[src/rtl/mem_access_ctrl.sv]
// Multi-channel byte-serial memory access controller.
// Grants one requester at a time (round-robin), then walks the memory one byte per
// completed handshake, assembling read words little-endian.
module mem_access_ctrl #(
    parameter int unsigned ADDR_W = 16,
    parameter int unsigned NUM_CH = 2,
    parameter int unsigned BYTES  = 4
) (
    input  logic                       i_clk,
    input  logic                       i_rst_n,
    input  logic [NUM_CH-1:0]          i_req_valid,
    input  logic [NUM_CH-1:0]          i_req_write,
    input  logic [NUM_CH*ADDR_W-1:0]   i_req_addr,
    input  logic [NUM_CH*8*BYTES-1:0]  i_req_wdata,
    output logic [NUM_CH-1:0]          o_req_ready,
    output logic [NUM_CH-1:0]          o_rsp_valid,
    output logic [8*BYTES-1:0]         o_rsp_rdata,
    output logic                       o_busy,
    output logic [ADDR_W-1:0]          o_mem_address,
    output logic                       o_mem_read,
    output logic                       o_mem_write,
    output logic [7:0]                 o_mem_write_value,
    input  logic [7:0]                 i_mem_read_value,
    input  logic                       i_mem_ready
);

    localparam int unsigned PTR_W  = (NUM_CH > 1) ? $clog2(NUM_CH) : 1;
    localparam int unsigned CNT_W  = (BYTES > 1) ? $clog2(BYTES) : 1;
    localparam int unsigned DATA_W = 8 * BYTES;

    typedef enum logic [1:0] {StIdle, StAccess, StDone} state_e;

    state_e              r_state;
    state_e              w_state_next;
    logic [PTR_W-1:0]    r_ptr;
    logic [PTR_W-1:0]    r_grant;
    logic [ADDR_W-1:0]   r_addr;
    logic [DATA_W-1:0]   r_wdata;
    logic                r_write;
    logic [CNT_W-1:0]    r_byte_cnt;
    logic [DATA_W-1:0]   r_rdata;

    logic [2*NUM_CH-1:0] w_valid_dbl;
    logic [NUM_CH-1:0]   w_valid_rot;
    logic                w_grant_found;
    logic [PTR_W-1:0]    w_grant_idx;
    logic [ADDR_W-1:0]   w_sel_addr;
    logic [DATA_W-1:0]   w_sel_wdata;
    logic                w_sel_write;
    logic [7:0]          w_wbyte;
    logic [DATA_W-1:0]   w_rdata_next;
    logic                w_accept;
    logic                w_last_byte;

    // Rotate the request vector so bit 0 is the channel at the priority pointer.
    assign w_valid_dbl = {i_req_valid, i_req_valid} >> r_ptr;
    assign w_valid_rot = w_valid_dbl[NUM_CH-1:0];
    assign w_last_byte = (r_byte_cnt == CNT_W'(BYTES - 1));
    assign o_rsp_rdata = r_rdata;

    // Pick the first pending channel at or after the priority pointer.
    always_comb begin
        w_grant_found = 1'b0;
        w_grant_idx   = '0;
        for (int unsigned i = 0; i < NUM_CH; i++) begin
            if (!w_grant_found && w_valid_rot[i]) begin
                w_grant_found = 1'b1;
                w_grant_idx   = PTR_W'((32'(r_ptr) + i) % NUM_CH);
            end
        end
    end

    // Select the granted channel's request fields for latching.
    always_comb begin
        w_sel_addr  = '0;
        w_sel_wdata = '0;
        w_sel_write = 1'b0;
        for (int unsigned i = 0; i < NUM_CH; i++) begin
            if (w_grant_idx == PTR_W'(i)) begin
                w_sel_addr  = i_req_addr[i*ADDR_W +: ADDR_W];
                w_sel_wdata = i_req_wdata[i*DATA_W +: DATA_W];
                w_sel_write = i_req_write[i];
            end
        end
    end

    // Current write byte and the read word with the current byte merged in.
    always_comb begin
        w_wbyte      = '0;
        w_rdata_next = r_rdata;
        for (int unsigned b = 0; b < BYTES; b++) begin
            if (r_byte_cnt == CNT_W'(b)) begin
                w_wbyte                 = r_wdata[b*8 +: 8];
                w_rdata_next[b*8 +: 8]  = i_mem_read_value;
            end
        end
    end

    // FSM state register.
    always_ff @(posedge i_clk or negedge i_rst_n) begin
        if (!i_rst_n) begin
            r_state <= StIdle;
        end else begin
            r_state <= w_state_next;
        end
    end

    // Next-state and output decode; req_ready is gated by reset because it is combinational
    // from the request inputs while the state is already forced to idle.
    always_comb begin
        w_state_next      = r_state;
        w_accept          = 1'b0;
        o_req_ready       = '0;
        o_rsp_valid       = '0;
        o_busy            = 1'b0;
        o_mem_address     = '0;
        o_mem_read        = 1'b0;
        o_mem_write       = 1'b0;
        o_mem_write_value = '0;
        unique case (r_state)
            StIdle: begin
                if (w_grant_found && i_rst_n) begin
                    w_accept     = 1'b1;
                    o_req_ready  = NUM_CH'(1) << w_grant_idx;
                    w_state_next = StAccess;
                end
            end
            StAccess: begin
                o_busy            = 1'b1;
                o_mem_address     = r_addr + ADDR_W'(r_byte_cnt);
                o_mem_read        = !r_write;
                o_mem_write       = r_write;
                o_mem_write_value = w_wbyte;
                if (i_mem_ready && w_last_byte) begin
                    w_state_next = StDone;
                end
            end
            StDone: begin
                o_busy       = 1'b1;
                o_rsp_valid  = NUM_CH'(1) << r_grant;
                w_state_next = StIdle;
            end
            default: w_state_next = StIdle;
        endcase
    end

    // Request latching, byte sequencing, read assembly and pointer advance.
    always_ff @(posedge i_clk or negedge i_rst_n) begin
        if (!i_rst_n) begin
            r_ptr      <= '0;
            r_grant    <= '0;
            r_addr     <= '0;
            r_wdata    <= '0;
            r_write    <= 1'b0;
            r_byte_cnt <= '0;
            r_rdata    <= '0;
        end else begin
            if (w_accept) begin
                r_grant    <= w_grant_idx;
                r_addr     <= w_sel_addr;
                r_wdata    <= w_sel_wdata;
                r_write    <= w_sel_write;
                r_byte_cnt <= '0;
            end
            if (r_state == StAccess && i_mem_ready) begin
                if (!r_write) begin
                    r_rdata <= w_rdata_next;
                end
                r_byte_cnt <= r_byte_cnt + CNT_W'(1);
            end
            if (r_state == StDone) begin
                r_ptr <= (r_grant == PTR_W'(NUM_CH - 1)) ? '0 : r_grant + PTR_W'(1);
            end
        end
    end

endmodule

[config.mk]
export PLATFORM = asap7
export DESIGN_NAME = mem_access_ctrl
export DESIGN_NICKNAME = d
export VERILOG_FILES = /design/src/rtl/mem_access_ctrl.sv
export SDC_FILE = /design/constraint.sdc
export NUM_CORES = 1
export LEC_CHECK = 0
export ABC_CLOCK_PERIOD_IN_PS = 370
export BUFFER_PORTS_ARGS = -buffer_cell BUFx2_ASAP7_75t_R
export CAP_MARGIN = 20
export CORE_MARGIN = 3
export CORE_UTILIZATION = 47
export CORNER = TC
export DETAILED_ROUTE_END_ITERATION = 16
export PLACE_DENSITY = 0.78
export SETUP_SLACK_MARGIN = 20.0
export SLEW_MARGIN = 15
export SYNTH_ARGS = -nofsm -noshare
export SYNTH_HDL_FRONTEND = slang
export SYNTH_SLANG_ARGS = --single-unit
export TNS_END_PERCENT = 20
[constraint.sdc]
# times in ps, capacitances in fF
create_clock -name i_clk -period 370 [get_ports i_clk]
set_clock_uncertainty 5 [all_clocks]
set_input_delay 55.5 -clock i_clk [delete_from_list [all_inputs] [get_ports i_clk]]
set_output_delay 55.5 -clock i_clk [all_outputs]
set_load 1 [all_outputs]
Word level (Yosys, flattened, before mapping):

Index checks and enable logic that the tools add are counted.

* register bits: 87
* bits of input ports: 111
* output and inout port bits: 63

* $add $sub $neg: 4
* equal/unequal tests: 7
* shift operators: 3
* muxes and demuxes: 27
* bitwise logic cells: 1
* reduce and logical (&&, ||, !) cells: 15

Operator list (count)
* two-way mux 8 bit: 5
* two-way mux 16 bit: 2
* two-way mux 32 bit: 1
* adder 16 x 2 -> 16 bit: 1
* two-way mux 2 bit: 7
* AND reduction 3 bit: 4
* two-way mux 1 bit: 11
* equality test 2 bit (second input constant): 3
* equality test 2 x 1 -> 1 bit (second input constant): 2
* logical AND 1 bit: 4
* zero test 2 bit: 2
* != test 2 bit (second input constant): 2
* case mux 2 bit (2 select lines): 1
* << shifter 1 x 1 -> 2 bit (first input constant): 2
* >> shifter 4 x 1 -> 2 bit: 1
* adder 1 bit (second input constant): 2
* adder 2 x 1 -> 2 bit (second input constant): 1
* zero test 1 bit: 2
* AND reduction 2 bit: 1
* nonzero test 2 bit: 1
* OR reduction 2 bit: 1
* inverter 1 bit: 1

Longest topological paths before layout:

* depth after elaboration: 10
* depth in mapped cells: 8
* depth with buffers taken out: 6

Worst setup path after synthesis:

No wires, ideal clock.

* path kind: reg-to-output
* start: reg r_byte_cnt[0]
* end: out o_mem_address[15]
* arrival time: 319.1 ps
* required time: 309.5 ps
* setup slack: -9.6 ps
* stages on the path, launching flop included: 9
* buffers on the path: 2
* cell sequence: DFFASRHQNx1 BUFx2 OR2x2 FAx1 INVx1 OR4x1 BUFx3 OR5x1 OAI21x1

* word-level cells in the longest chain between the ends: 2

Ends and longest elaborated chain
* from (decl): line 40 `logic [CNT_W-1:0] r_byte_cnt;`
* from (signal assigned): line 169 `r_byte_cnt <= r_byte_cnt + CNT_W'(1);`
* adder 16 x 2 -> 16 bit: line 130 `o_mem_address = r_addr + ADDR_W'(r_byte_cnt);`
* two-way mux 16 bit: line 120 `unique case (r_state)`
* to (decl): line 19 `output logic [ADDR_W-1:0] o_mem_address,`

Every way passes these cells.

Worst setup path after layout:

* start: reg r_addr[0]
* end: out o_mem_address[15]

* word-level cells in the longest chain between the ends: 2

Ends and longest elaborated chain
* from (decl): line 37 `logic [ADDR_W-1:0] r_addr;`
* from (signal assigned): line 160 `r_addr <= w_sel_addr;`
* adder 16 x 2 -> 16 bit: line 130
* two-way mux 16 bit: line 120

Every way passes these cells.

==> results.txt <==
Sequential power share: 0.377
Final GP Congestion: 0.567
Clock Latency Late Sink: 64 ps
Run status: finished, violations left
N_diodes: 0
Fin. Hold Viols: 0
Crit path required time: 310 ps
Combinational Power Share: 0.516
Cells after synthesis: 441
Max_cap viols: 0
Min-Delay Path Class: input port to flip-flop
Peak supply drop: 0.00568 V
Placed Area: 83.8 um^2
Worst Setup Start Kind: flip-flop
CTS buffer count: 9
IO Port Bufs: 173
Final instance area: 86.2 um^2
Int Pwr: 0.979 mW
Die area: 319 um^2
Sw Pwr: 0.535 mW
Setup WS pre-CTS: 3.64 ps
Most frequent cells in the layout: BUFx2 (162), INVx1 (87), DFFASRHQNx1 (87), TIEHIx1 (87), AO222x2 (49)
Setup violations, final: 14
Total routed wirelength: 1920 um
Largest net degree at the start of global routing: 88
Clk sinks: 87
Tcrit/Tclk final: 1.12
Nets@finish: 808
Final Core Density: 0.628
H-tree Lvls: 3
Synthesized area: 66.2 um^2
DRC: 0
P_leak: 56.9 nW
Number of routed nets with antenna violations: 0
First drt pass iteration count: 4
WHS: 6.64 ps
Vias per inst: 6.78
Vias after detailed routing: 5328
Syn avg cell area: 0.150 um^2
Initial Utilization: 0.482
Relative slew slack: 0.448
Seq/Total Area, Yosys: 0.498
Register bit total from synthesis: 87
Commonest non-fill, non-tap cell in the layout: BUFx2
Root buf cell: BUFx4
Die width: 17.9 um
Yosys warns: 1
Clock Power Share: 0.107
FMAX: 2410 MHz
Layout cell share with drive strength beyond 1: 0.454
Max Slew Vio Count: 0
Area growth, synth to finish: 30.3%
Number of global-route vias before repair: 5005
First-pass GRT wire length: 2840 um
RSZ-0062 raised after global routing: true
WP data arrival: 355 ps
Minimum clock period: 416 ps
Slew @ Worst Pin: 177 ps
GRT overflow: 0
Clock slew at reported path FFs: 29 ps
I/O pin cnt: 174
Pwr per Cell Area: 17600 mW/mm^2
Height of the die: 17.9 um
Endpoint class of the critical path: output pin
Row Count: 43
CP max FO: 5
Core area: 137 um^2
Final setup margin: -45.7 ps
DRT iter0 DRCs: 141
Wire per inst: 2.45 um
Switching Fraction: 0.353
Failing checks: setup timing
CTS tree: done
DP HPWL: 1540 um
Clock Path Buffers: 2
Yosys cell types: 28
Critical path class: flip-flop to output pin
Global Route Usage Sum: 0.0708
-- final cells by class --
class,instances,area [um^2]
Tie cell,87,3.81
Fill cell,700,51.1
Clock inverter,4,0.365
Multi-Input combinational cell,231,26.7
Sequential cell,87,33.0
Tap cell,86,2.51
Clock buffer,11,1.27
Timing Repair Buffer,192,14.8
Inverter,88,3.88
-- through the flow --
stage	setup TNS, ps	std cells	power [mW]
finish	-459	786	1.51
global route	-680	786	1.58
CTS	-451	785	1.52
floorplan	-1.69	527	1.13
global placement	0	767	1.34
detailed placement	0	767	1.35
-- worst max-delay path: stages, from the launching register on --
cell and delay, ps:
DFFASRHQNx1 64, OR2x2 30, FAx1 27, INVx1 27, OR4x2 60, OR5x1 50
OAI21x1 10, BUFx3 21
-- routing by layer --
layer,vias to the layer above,global-route usage,wire length [um]
M1,1964,-,-
M2,2771,0.132,569
M3,474,0.121,781
M4,119,0.0570,371
M5,0,0.0450,202
M6,0,0,0
M7,-,0,0
-- cell usage after synthesis (all sizes together) --
cell / instances / area, um^2
AND4: 2 / 0.204
AND2: 4 / 0.350
FA: 1 / 0.204
XNOR2: 3 / 0.481
OR3: 7 / 0.612
AOI21: 3 / 0.350
NAND2: 39 / 3.41
AND3: 15 / 1.31
OR2: 4 / 0.350
OR4: 3 / 0.306
NOR2: 17 / 1.49
AO222: 49 / 8.57
XOR2: 1 / 0.160
BUF: 35 / 2.84
DFFASRHQN: 87 / 33.0
TIEHI: 1 / 0.0437
OA21: 28 / 2.86
INV: 88 / 3.86
OR5: 3 / 0.350
AND5: 1 / 0.117
NOR3: 2 / 0.321
OA211: 18 / 2.10
AO21: 21 / 1.84
OAI21: 9 / 1.05
-- kinds of logic (layout without fill, tap and decap cells) --
kind of cell / count (synthesis) / in the layout / share of synthesized area
buf+inv: 123 / 295 / 0.101
flops: 87 / 87 / 0.498
fa+ha+maj: 1 / 1 / 0.00309
simple gates: 97 / 98 / 0.133
other cells: 1 / 87 / 0.000661
xor+xnor: 4 / 4 / 0.00970
compound gates: 128 / 128 / 0.253
-- worst paths after layout --
kind | from | to | slack (ps) | cells after the start
min in group asynchronous | i_rst_n | r_wdata[22] | 13 | 2
max | r_addr[0] | o_mem_address[15] | -46 | 7
min | i_mem_read_value[1] | o_rsp_rdata[1] | 7 | 2
max in group asynchronous | i_rst_n | r_byte_cnt[0] | 290 | 2
max reg2reg | r_byte_cnt[1] | o_rsp_rdata[18] | 48 | 4
min reg2reg | r_ptr | r_ptr | 55 | 1
-- power by group through the flow --
stage | logic [mW] | registers [mW] | clock network [mW]
final | 0.781 | 0.572 | 0.162
after global placement | 0.762 | 0.575 | 0
after detailed placement | 0.769 | 0.579 | 0
after floorplan | 0.561 | 0.566 | 0
after CTS | 0.785 | 0.571 | 0.165
after global routing | 0.824 | 0.581 | 0.173
-- flip-flops by register name (all words and copies together) (netlist names) --
name         flops
r_wdata         32
o_rsp_rdata     32
r_grant          1
r_ptr            1
r_write          1
r_byte_cnt       2
r_state          2
r_addr          16
-- timing repair --
item	in CTS	in global routing
pin swaps	3	4
setup buffers	2	1
setup endpoints to repair	24	24
hold buffers	0	0
gates cloned	1	0
resized for setup	14	5
(Power assumes the default switching activity.)
